[src/rtl/i2s_receiver.sv]
// I2S receiver: samples an external ADC bit stream and presents left/right sample pairs.
// Latency: a pair appears about 4 clk cycles after the bclk edge that ends its right word.
// Backpressure: out_stb holds until out_ack; a pair completing while still unacknowledged is dropped with overrun_out.
module i2s_receiver #(
  parameter int WIDTH     = 24,
  parameter int SCLK_HALF = 6
) (
  input  logic             clk,
  input  logic             rst,
  input  logic             bclk_in,
  input  logic             lrclk_in,
  input  logic             dout_in,
  output logic             sclk_out,
  output logic [WIDTH-1:0] left_out,
  output logic [WIDTH-1:0] right_out,
  output logic             out_stb,
  input  logic             out_ack,
  output logic             overrun_out,
  output logic             frame_err_out
);

  localparam int CW  = $clog2(WIDTH + 1);
  localparam int SCW = (SCLK_HALF > 1) ? $clog2(SCLK_HALF) : 1;
  localparam logic [CW-1:0]  FULL    = CW'(WIDTH);
  localparam logic [SCW-1:0] SC_WRAP = SCW'(SCLK_HALF - 1);

  typedef enum logic [1:0] {HUNT, LEFT, RIGHT} state_t;

  // Synchroniser stages; bclk has one extra stage for edge detection
  logic r_bclk_s1, r_bclk_s2, r_bclk_s3;
  logic r_lr_s1, r_lr_s2;
  logic r_dat_s1, r_dat_s2;

  // Word assembly state
  state_t           r_state;
  logic             r_lr_prev;
  logic [WIDTH-1:0] r_shift;
  logic [CW-1:0]    r_cnt;
  logic [WIDTH-1:0] r_left_hold;
  logic             r_left_vld;
  logic             r_first;     // first word after leaving HUNT may be partial; never flag it

  logic [SCW-1:0]   r_sclk_cnt;

  logic w_bclk_rise;
  logic w_lr_chg;
  logic w_word_end;
  logic w_word_full;
  logic w_pair_done;
  logic w_bad_word;

  assign w_bclk_rise = r_bclk_s2 & ~r_bclk_s3;
  assign w_lr_chg    = r_lr_s2 ^ r_lr_prev;
  assign w_word_end  = w_bclk_rise & w_lr_chg;
  assign w_word_full = (r_cnt == FULL);
  assign w_pair_done = w_word_end & (r_state == RIGHT) & w_word_full & r_left_vld;
  assign w_bad_word  = w_word_end & (r_state != HUNT) & ~w_word_full & ~r_first;

  // Bring the asynchronous I2S lines into the clk domain, all with equal depth
  always_ff @(posedge clk) begin
    if (rst) begin
      r_bclk_s1 <= 1'b0;
      r_bclk_s2 <= 1'b0;
      r_bclk_s3 <= 1'b0;
      r_lr_s1   <= 1'b0;
      r_lr_s2   <= 1'b0;
      r_dat_s1  <= 1'b0;
      r_dat_s2  <= 1'b0;
    end else begin
      r_bclk_s1 <= bclk_in;
      r_bclk_s2 <= r_bclk_s1;
      r_bclk_s3 <= r_bclk_s2;
      r_lr_s1   <= lrclk_in;
      r_lr_s2   <= r_lr_s1;
      r_dat_s1  <= dout_in;
      r_dat_s2  <= r_dat_s1;
    end
  end

  // Free-running ADC system clock, 50% duty at clk/(2*SCLK_HALF)
  always_ff @(posedge clk) begin
    if (rst) begin
      r_sclk_cnt <= '0;
      sclk_out   <= 1'b0;
    end else if (r_sclk_cnt == SC_WRAP) begin
      r_sclk_cnt <= '0;
      sclk_out   <= ~sclk_out;
    end else begin
      r_sclk_cnt <= r_sclk_cnt + SCW'(1);
    end
  end

  // Channel FSM: shift bits on bclk rise, close words on lrclk change (1-bit I2S delay)
  always_ff @(posedge clk) begin
    if (rst) begin
      r_state       <= HUNT;
      r_lr_prev     <= 1'b0;
      r_shift       <= '0;
      r_cnt         <= '0;
      r_left_hold   <= '0;
      r_left_vld    <= 1'b0;
      r_first       <= 1'b0;
      frame_err_out <= 1'b0;
    end else begin
      frame_err_out <= w_bad_word;
      if (w_bclk_rise) begin
        r_lr_prev <= r_lr_s2;
        if (!w_lr_chg) begin
          // Bits beyond WIDTH are slot padding and are ignored
          if (r_cnt < FULL) begin
            r_shift <= {r_shift[WIDTH-2:0], r_dat_s2};
            r_cnt   <= r_cnt + CW'(1);
          end
        end else begin
          r_cnt   <= '0;
          r_shift <= '0;
          unique case (r_state)
            HUNT: begin
              r_state <= r_lr_s2 ? RIGHT : LEFT;
              r_first <= 1'b1;
            end
            LEFT: begin
              r_state <= RIGHT;
              r_first <= 1'b0;
              if (w_word_full) begin
                r_left_hold <= r_shift;
                r_left_vld  <= 1'b1;
              end else begin
                r_left_vld  <= 1'b0;
              end
            end
            RIGHT: begin
              // A left word is paired with at most one right word
              r_state    <= LEFT;
              r_first    <= 1'b0;
              r_left_vld <= 1'b0;
            end
            default: r_state <= HUNT;
          endcase
        end
      end
    end
  end

  // Output holding stage with strobe/ack handshake and overrun detection
  always_ff @(posedge clk) begin
    if (rst) begin
      left_out    <= '0;
      right_out   <= '0;
      out_stb     <= 1'b0;
      overrun_out <= 1'b0;
    end else begin
      overrun_out <= 1'b0;
      if (w_pair_done) begin
        if (!out_stb || out_ack) begin
          left_out  <= r_left_hold;
          right_out <= r_shift;
          out_stb   <= 1'b1;
        end else begin
          overrun_out <= 1'b1;
        end
      end else if (out_stb && out_ack) begin
        out_stb <= 1'b0;
      end
    end
  end

endmodule

[config.mk]
export PLATFORM = ihp-sg13g2
export DESIGN_NAME = i2s_receiver
export DESIGN_NICKNAME = d
export VERILOG_FILES = /design/src/rtl/i2s_receiver.sv
export SDC_FILE = /design/constraint.sdc
export NUM_CORES = 1
export LEC_CHECK = 0
export BUFFER_PORTS_ARGS = -buffer_cell sg13g2_buf_2
export CAP_MARGIN = 5
export CORE_AREA = 20 20 186 139
export DETAILED_ROUTE_END_ITERATION = 10
export DIE_AREA = 0 0 206 159
export PLACE_DENSITY_LB_ADDON = 0.25
export SETUP_SLACK_MARGIN = 0.15
export SYNTH_ARGS = -nofsm -noshare
export SYNTH_HDL_FRONTEND = slang
export SYNTH_SLANG_ARGS = --single-unit
[constraint.sdc]
create_clock -name clk -period 1.3 [get_ports clk]
set_clock_uncertainty 0.05 [all_clocks]
set_input_delay 0.065 -clock clk [delete_from_list [all_inputs] [get_ports clk]]
set_output_delay 0.065 -clock clk [all_outputs]
set_load 0.03 [all_outputs]
==> results.sh, run 1 <==
export IMPL_drtIter0Drc=152
export IMPL_cts_max_level=5
export IMPL_run_status="complete, but fails checks"
export IMPL_syn_area_per_cell_um2=21.8
export IMPL_setup_violations=0
export IMPL_dieArea_um2=32800
export IMPL_critPathTopFamily="buffers and inverters"
export IMPL_grt_max_degree=17
export IMPL_reg2reg_depth=8
export IMPL_arrival_ns=1.44
export IMPL_busiest_layer="Metal2"
export IMPL_wirelength_um=17600
export IMPL_insertion_delay_ns=0.37
export IMPL_nWellTaps=0
export IMPL_cts_sinks=120
export IMPL_total_power_uw=10300
export IMPL_detailedPlace_worstSlack_ns=0.0134
export IMPL_worst_pin_slew_ns=0.247
export IMPL_synth_warnings=1
export IMPL_min_from="dout_in"
export IMPL_reg2reg_slack_ns=0.03
export IMPL_start_util_pct=52.1
export IMPL_final_util_pct=72.0
export IMPL_final_cell_mix="120 x tiehi, 117 x dfrbpq_1, 106 x nor2b_1"
export IMPL_grt_util_metal4_pct=0.0135
export IMPL_first_pass_iters=4
export IMPL_diodes=0
export IMPL_startpoint_type="flip-flop"
export IMPL_final_common_cell="tiehi"
export IMPL_critPathMaxStageDelay_ns=0.22
export IMPL_antenna_found_initial=0
export IMPL_rsz0062_at_grt="yes"
export IMPL_cp_end_kind="flip-flop"
export IMPL_rows=30
export IMPL_cts_root_buf="buf_8"
export IMPL_drv_fanout=1
export IMPL_track_usage_pct=7.16
export IMPL_clk_path_buf_depth=3
export IMPL_core_um2=18800
export IMPL_cellLeakagePower_uw=0.444
export IMPL_crit_chain="xor2_1 -> buf_2 -> buf_8 -> o21ai_1 -> buf_8 -> buf_8 -> a22oi_1 -> nor2_1"
export IMPL_max_freq_ghz=0.790
export IMPL_synth_cells=449
export IMPL_use_metal2_pct=18.0
export IMPL_crit_buf_inv=4
export IMPL_violations="max-fanout violations"
export IMPL_hold_viol_final=0
export IMPL_grt_pass1_vias=4081
export IMPL_routabilityCongestion=0.476
export IMPL_drcViolationCount=0
export IMPL_clk_pin_slew_ns=0.02
export IMPL_chipHeight_um=159
export IMPL_slowest_stage="o21ai_1"
export IMPL_final_antenna_net_count=0
export IMPL_syn_area_um2=9790
export IMPL_fin_nets=736
export IMPL_reg2reg_to="r_shift[14]$_SDFFE_PP0P_"
export IMPL_nFillCells=794
export IMPL_synth_seq_cells=120
export IMPL_grt_pass1_wl_um=27000
export IMPL_r2r_start="r_lr_s2$_SDFF_PP0_"
export IMPL_ys_seq_area_share_pct=60.0
export IMPL_hold_path_class="input pin to flip-flop"
export IMPL_max_cap_viol_count=0
export IMPL_hold_path_depth=3
export IMPL_fin_ws_ns=0.0339
export IMPL_grt_use_metal3_pct=11.3
export IMPL_worstPathRequired_ns=1.48
export IMPL_grt_overflow_total=0
export IMPL_vias_per_cell=5.26
export IMPL_critPathKind="flip-flop to flip-flop"
export IMPL_fin_crit_sh_pct=97.4
export IMPL_ys_types=31
export IMPL_num_vias=3873
export IMPL_cts_tree="built"
export IMPL_portBuffers=57
export IMPL_vdd_ir_drop_max_mv=28.2
export IMPL_wire_per_inst_um=23.9
export IMPL_ios=58
export IMPL_area_growth_syn_to_layout_pct=38.0
export IMPL_fin_crit_ns=1.27
export IMPL_place_hpwl_um=11900
export IMPL_powerDensity_nw_per_um2=765
export IMPL_cts_buffers=49
export IMPL_drive_gt1_share_pct=21.2
export IMPL_path_max_fanout=7
export IMPL_die_w_um=206
export IMPL_relSlewSlack_pct=90.1
export IMPL_min_to="r_dat_s1$_SDFF_PP0_"
export IMPL_cp_common_cell="buf_8"
export IMPL_maxSlewViolCount=0
layout make-up:
cell class	instances	area, um^2	share of cell area (%)
inverter	4	23.6	0.175
clock buffer	50	1510	11.2
multi-input combinational	290	3380	25.0
timing repair buffer	145	1800	13.3
tie	120	871	6.44
clock inverter	8	43.5	0.322
sequential	120	5880	43.5
metal layers:
layer   share of wire [%]  routed length (um)
Metal5                  0                   0
Metal2                 56                9830
Metal4                2.3                 410
Metal3                 42                7370
flip-flops by register name, summed over array words and instances, names as in the netlist, 2 cells and up:
signal and flops:
left_out 24, r_left_hold 24, r_shift 24, right_out 24, r_cnt 5, r_sclk_cnt 3
r_state 2
metrics by stage:
step	std cells	cell area (um^2)	hold slack [ns]	TNS, ns
2_1_floorplan	568	10700	0.105	-1.55
3_3_place_gp	652	11300	0.169	0
3_5_place_dp	652	11300	0.171	0
4_1_cts	730	13300	0.160	0
5_1_grt	737	13500	0.157	-0.555
6_report	737	13500	0.177	0
worst min-delay path: stages:
cell and delay (ns):
dlygate4sd3_1 0.36, buf_2 0.07, nor2b_1 0.06
report_power, final:
| part | internal (uW) | total [uW] | switching [uW] |
|---|---|---|---|
| sequential | 5030 | 5040 | 8.10 |
| combinational | 70.6 | 195 | 124 |
| clock | 3670 | 5100 | 1440 |
worst max path at each step:
| stage | startpoint | endpoint | slack, ns | depth (start not counted) |
|---|---|---|---|---|
| 2_1_floorplan | r_lr_s2$_SDFF_PP0_ | left_out[1]$_SDFFE_PP0P_ | -0.07 | 8 |
| 3_3_place_gp | r_cnt[4]$_SDFFE_PP0P_ | r_left_hold[8]$_SDFFE_PP0P_ | 0.05 | 7 |
| 3_5_place_dp | r_cnt[4]$_SDFFE_PP0P_ | r_left_hold[15]$_SDFFE_PP0P_ | 0.01 | 7 |
| 4_1_cts | r_lr_prev$_SDFFE_PP0P_ | r_left_hold[6]$_SDFFE_PP0P_ | 0.08 | 7 |
| 5_1_grt | r_lr_prev$_SDFFE_PP0P_ | r_cnt[2]$_SDFFE_PP0P_ | -0.07 | 8 |
| 6_report | r_lr_s2$_SDFF_PP0_ | r_shift[14]$_SDFFE_PP0P_ | 0.03 | 8 |
timing repair:
action                     in CTS  in global routing
setup endpoints to repair      92                105
gates resized for setup        22                 19
hold endpoints to repair        9                  0
setup buffers                  15                  7
hold buffers                    5                  0
pin swaps                      19                 13
cells in the mapped netlist:
cell type / count / share of area, %
nor4_1: 1 / 0.11
nor3_1: 4 / 0.37
buf_8: 9 / 2.2
and2_1: 3 / 0.28
buf_1: 21 / 1.6
nand3_1: 3 / 0.28
or2_1: 1 / 0.093
a221oi_1: 2 / 0.30
o21ai_1: 5 / 0.46
nand3b_1: 4 / 0.52
a22oi_1: 25 / 2.8
dfrbpq_1: 120 / 60
nand2_1: 9 / 0.67
xnor2_1: 1 / 0.15
mux2_1: 64 / 12
nand4_1: 2 / 0.22
nor4_2: 1 / 0.22
inv_1: 3 / 0.17
nor2_1: 32 / 2.4
nand2b_1: 2 / 0.19
nor3_2: 1 / 0.17
buf_16: 3 / 1.4
nor2b_1: 106 / 9.8
buf_4: 1 / 0.15
tiehi: 1 / 0.074
inv_2: 1 / 0.074
xor2_1: 2 / 0.30
and4_1: 1 / 0.15
mux2_2: 10 / 2.0
or3_1: 1 / 0.13
a21oi_1: 10 / 0.93
kinds of logic (layout without fill, tap and decap cells):
group	Yosys count	count (layout)	synth area share, %
buffers and inverters	38	207	5.50
other	1	120	0.0741
AND/OR/NAND/NOR	171	171	15.6
flip-flops	120	120	60.0
multiplexers	74	74	13.9
AO/OA/AOI/OAI	42	42	4.46
XOR/XNOR	3	3	0.445
Note: power is estimated with default switching activity, not from simulation.
==> run 2: changes to the inputs <==
- CORE_AREA: 20 20 186 139 -> 20 20 177 133
- DIE_AREA: 0 0 206 159 -> 0 0 197 153
- clock period: 1.3 -> 1.2 ns (I/O delays scaled with it)
==> results.sh, run 2 (synthesis results as in run 1) <==
export IMPL_run_status="complete, but fails checks"
export IMPL_violations="max-fanout violations, negative setup slack"
export IMPL_cts_sinks=120
export IMPL_grt_pass1_vias=4105
export IMPL_wl_metal2_um=10200
export IMPL_nWellTaps=0
export IMPL_startpoint="r_lr_s2$_SDFF_PP0_"
export IMPL_cts_tree="built"
export IMPL_nFillCells=571
export IMPL_clk_pin_slew_ns=0.02
export IMPL_max_cap_viol_count=0
export IMPL_startpoint_type="flip-flop"
export IMPL_dieArea_um2=30100
export IMPL_drive_gt1_share_pct=23.1
export IMPL_hold_viol_final=0
export IMPL_num_vias=4018
export IMPL_final_antenna_net_count=0
export IMPL_hold_path_class="input pin to flip-flop"
export IMPL_insertion_delay_ns=0.37
export IMPL_die_w_um=197
export IMPL_antenna_found_initial=0
export IMPL_track_usage_pct=7.82
export IMPL_cp_end_kind="flip-flop"
export IMPL_cts_buffers=49
export IMPL_min_from="lrclk_in"
export IMPL_rsz0062_at_grt="yes"
export IMPL_first_pass_iters=4
export IMPL_drcViolationCount=0
export IMPL_worstPathRequired_ns=1.39
export IMPL_ios=58
export IMPL_seq_area_um2=5880
export IMPL_fin_nets=747
export IMPL_final_cell_mix="120 x tiehi, 118 x dfrbpq_1, 105 x nor2b_1"
export IMPL_slowest_stage="dfrbpq_2"
export IMPL_place_hpwl_um=11700
export IMPL_drv_fanout=1
export IMPL_start_util_pct=57.1
export IMPL_grt_pass1_wl_um=27300
export IMPL_fin_area_um2=13800
export IMPL_portBuffers=57
export IMPL_power_frac_comb_pct=2.0
export IMPL_vdd_ir_drop_max_mv=14.6
export IMPL_wire_per_inst_um=24.8
export IMPL_setup_violations=71
export IMPL_holdWs_ns=0.170
export IMPL_p_clk_share_pct=49.3
export IMPL_path_max_fanout=6
export IMPL_chipHeight_um=153
export IMPL_critPathKind="flip-flop to flip-flop"
export IMPL_max_freq_ghz=0.787
export IMPL_switchingPower_uw=1710
export IMPL_fin_crit_sh_pct=106
export IMPL_diodes=0
export IMPL_seq_power_share_pct=48.7
export IMPL_final_common_cell="tiehi"
export IMPL_clk_path_buf_depth=3
export IMPL_critPathMaxStageDelay_ns=0.18
export IMPL_placed_cell_area_um2=11400
export IMPL_multi_input_area_um2=3380
export IMPL_p_sw_share_pct=15.2
export IMPL_powerDensity_nw_per_um2=813
export IMPL_wirelength_um=18600
export IMPL_fin_ws_ns=-0.0706
export IMPL_arrival_ns=1.46
export IMPL_cellLeakagePower_uw=0.348
export IMPL_core_um2=17200
export IMPL_grt_overflow_total=0
export IMPL_worst_pin_slew_ns=0.208
export IMPL_dr_wl_metal3_um=7730
export IMPL_r2r_start="r_lr_s2$_SDFF_PP0_"
export IMPL_cts_root_buf="buf_8"
export IMPL_cts_max_level=5
export IMPL_routabilityCongestion=0.493
export IMPL_crit_chain="xor2_1 -> buf_1 -> buf_4 -> buf_8 -> nor3_2 -> buf_8 -> buf_1 -> buf_2 -> a22oi_1 -> nor2_1"
export IMPL_fin_crit_ns=1.27
export IMPL_wl_metal4_um=601
export IMPL_routed_top_layer="Metal4"
export IMPL_vias_per_cell=5.37
export IMPL_relSlewSlack_pct=91.7
export IMPL_grt_max_degree=17
export IMPL_rows=29
export IMPL_intPower_uw=9510
export IMPL_drtIter0Drc=189
export IMPL_area_growth_syn_to_layout_pct=40.9
export IMPL_maxSlewViolCount=0
run 2: cell types whose count changed in the layout (fill, tap and decap cells not counted), moves of 2 or more:
cell / change
buf_1: -7
buf_2: +6
buf_4: +5
buf_16: +2
buf_8: +5
run 2: timing repair:
action                                  CTS  global route
resized for setup                        20            40
hold buffers                              5             0
pin swaps                                 5            21
endpoints found under the setup margin  105           106
endpoints found under the hold margin     7             0
setup buffers                            14             8
gates cloned                              0             0
run 2: power groups by stage:
stage	logic [uW]	clock network [uW]	registers (uW)
after global routing	249	5780	5460
after CTS	187	5560	5460
after floorplan	125	0	5500
after detailed placement	169	0	5500
after global placement	165	0	5500
final	225	5530	5460
run 2: critical path, delay by kind of cell, from the launching register on:
family / cells / cell delay [ns]
AO/OA/AOI/OAI: 1 / 0.10
flip-flops: 1 / 0.18
AND/OR/NAND/NOR: 2 / 0.18
buffers and inverters: 6 / 0.54
XOR/XNOR: 1 / 0.11
run 2: final cells by class:
class                           instances  area share, %
Multi-Input combinational cell        290           24.5
Inverter                                4          0.171
Tie cell                              120           6.31
Clock buffer                           50           11.0
Clock inverter                          8          0.316
Sequential cell                       120           42.6
Timing Repair Buffer                  156           15.1
run 2: metal layers:
layer | up-vias | track usage (%)
Metal1 | 2098 | -
Metal2 | 1810 | 19.9
Metal3 | 110 | 12.2
Metal5 | - | 0
Metal4 | 0 | 0.0442
run 2: final timing paths:
path	endpoint	slack, ns	depth (start not counted)
setup / recovery	r_shift[23]$_SDFFE_PP0P_	-0.07	10
hold / removal	r_lr_s1$_SDFF_PP0_	0.17	3
setup reg to reg	r_shift[23]$_SDFFE_PP0P_	-0.07	10
hold reg to reg	r_lr_s2$_SDFF_PP0_	0.20	1
run 2: per-stage QoR:
stage / worst slack (ns) / total power (uW) / cells / setup TNS (ns) / util (%)
after floorplan: -0.167 / 5620 / 568 / -7.47 / -
after global routing: -0.125 / 11500 / 748 / -5.11 / 80.4
final: -0.0706 / 11200 / 748 / -0.943 / 80.4
after global placement: -0.0439 / 5660 / 663 / -0.476 / 66.4
after CTS: -0.0394 / 11200 / 740 / -0.400 / 77.9
after detailed placement: -0.0742 / 5670 / 663 / -1.40 / 66.4
==> run 3: changes to the inputs <==
- CORE_AREA: 20 20 177 133 -> 22 22 179 135
- DIE_AREA: 0 0 197 153 -> 0 0 201 157
==> results.sh, run 3 (synthesis results as in run 1) <==
export IMPL_run_status="complete, but fails checks"
export IMPL_violations="max-fanout violations, negative setup slack"
export IMPL_hold_viol_final=0
export IMPL_critPathKind="flip-flop to flip-flop"
export IMPL_total_power_uw=11200
export IMPL_fin_crit_ns=1.22
export IMPL_cts_max_level=5
export IMPL_diodes=0
export IMPL_cellLeakagePower_uw=0.356
export IMPL_max_freq_ghz=0.820
export IMPL_max_cap_viol_count=0
export IMPL_cts_tree="built"
export IMPL_r2r_start="r_left_vld$_SDFFE_PP0P_"
export IMPL_startpoint="r_left_vld$_SDFFE_PP0P_"
export IMPL_drtIter0Drc=155
export IMPL_cts_sinks=120
export IMPL_seq_area_um2=5880
export IMPL_hold_path_class="input pin to flip-flop"
export IMPL_antenna_found_initial=0
export IMPL_dieArea_um2=31600
export IMPL_die_w_um=201
export IMPL_vias_per_cell=5.21
export IMPL_drive_gt1_share_pct=21.2
export IMPL_powerDensity_nw_per_um2=839
export IMPL_vdd_ir_drop_max_mv=17.2
export IMPL_area_growth_syn_to_layout_pct=36.1
export IMPL_busiest_layer="Metal2"
export IMPL_fin_area_um2=13300
export IMPL_fin_crit_sh_pct=102
export IMPL_detailedPlace_worstSlack_ns=-0.0360
export IMPL_wire_per_inst_um=23.2
export IMPL_cts_buffers=49
export IMPL_routabilityCongestion=0.477
export IMPL_final_common_cell="tiehi"
export IMPL_cp_end_kind="flip-flop"
export IMPL_dpl_cell_count=663
export IMPL_first_pass_iters=4
export IMPL_relSlewSlack_pct=92.8
export IMPL_final_antenna_net_count=0
export IMPL_worst_pin_slew_ns=0.181
export IMPL_clk_path_buf_depth=3
export IMPL_core_um2=17200
export IMPL_grt_use_metal3_pct=11.7
export IMPL_place_hpwl_um=12100
export IMPL_insertion_delay_ns=0.37
export IMPL_drcViolationCount=0
export IMPL_rsz0062_at_grt="yes"
export IMPL_portBuffers=57
export IMPL_num_vias=3867
export IMPL_track_usage_pct=7.50
export IMPL_multi_input_area_um2=3380
export IMPL_worstPathRequired_ns=1.40
export IMPL_nWellTaps=0
export IMPL_rows=29
export IMPL_final_cells=742
export IMPL_reg2reg_slack_ns=-0.02
export IMPL_drv_fanout=1
export IMPL_grt_util_metal4_pct=0
export IMPL_startpoint_type="flip-flop"
export IMPL_grt_pass1_wl_um=27200
export IMPL_arrival_ns=1.42
export IMPL_cts_root_buf="buf_8"
export IMPL_min_from="lrclk_in"
export IMPL_final_cell_mix="120 x tiehi, 117 x dfrbpq_1, 105 x nor2b_1"
export IMPL_grt_overflow_total=0
export IMPL_clk_pin_slew_ns=0.02
export IMPL_setup_violations=12
export IMPL_grt_max_degree=17
export IMPL_use_metal2_pct=19.2
export IMPL_wirelength_um=17300
export IMPL_maxSlewViolCount=0
export IMPL_fin_nets=741
export IMPL_ios=58
export IMPL_fin_ws_ns=-0.0201
export IMPL_grt_pass1_vias=4093
export IMPL_nFillCells=639
export IMPL_placed_cell_area_um2=11400
export IMPL_start_util_pct=57.1
export IMPL_chipHeight_um=157
export IMPL_path_max_fanout=7
==> run 3: changes by cell type in the layout (fill, tap and decap cells not counted) <==
cell and delta:
buf_1 +10, buf_16 -10, buf_2 -3, buf_4 -2, and4_1 +1, and4_2 -1
buf_8 -1, dfrbpq_1 -1, dfrbpq_2 +1
==> run 3: worst paths after layout <==
path,endpoint,depth (start not counted)
worst max-delay path,left_out[2]$_SDFFE_PP0P_,6
worst min-delay path,r_lr_s1$_SDFF_PP0_,3
worst max register to register,left_out[2]$_SDFFE_PP0P_,6
worst min register to register,r_lr_s2$_SDFF_PP0_,1
==> run 3: layout make-up <==
class | count | share of cell area (%)
Multi-Input combinational cell | 290 | 25.3
Clock inverter | 8 | 0.327
Sequential cell | 120 | 44.1
Inverter | 4 | 0.177
Timing Repair Buffer | 150 | 12.2
Tie cell | 120 | 6.53
Clock buffer | 50 | 11.3
==> run 3: repair_timing <==
item,in CTS,in global routing
resized for setup,9,14
hold buffers,5,0
pin swaps,2,15
setup buffers,4,12
endpoints found under the hold margin,9,0
setup endpoints to repair,105,108
==> run 3: worst max-delay path, cell delays in order, from the launching register on <==
cell and delay, ns:
dfrbpq_1 0.19, inv_1 0.05, nor3_1 0.16, and4_1 0.25, buf_8 0.12, buf_1 0.11
mux2_2 0.19
==> run 3: stage by stage <==
stage / TNS [ns] / hold slack (ns) / util (%)
6_report: -0.0878 / 0.177 / 77.7
5_1_grt: -1.30 / 0.170 / 77.7
4_1_cts: -0.174 / 0.163 / 76.7
3_5_place_dp: -0.590 / 0.166 / 66.5
3_3_place_gp: 0 / 0.165 / 66.5
2_1_floorplan: -7.47 / 0.100 / -
==> run 3: layer usage <==
metal,wire length (um),up-vias,share of wire (%)
Metal2,9620,1721,56
Metal1,-,2080,-
Metal5,0,-,0
Metal4,399,0,2.3
Metal3,7230,66,42
==> run 3: where the power goes <==
group,internal [uW],total [uW],switching (uW)
Clock,3970,5520,1540
Sequential,5450,5460,8.62
Combinational,75.6,211,135
Total,9500,11200,1690
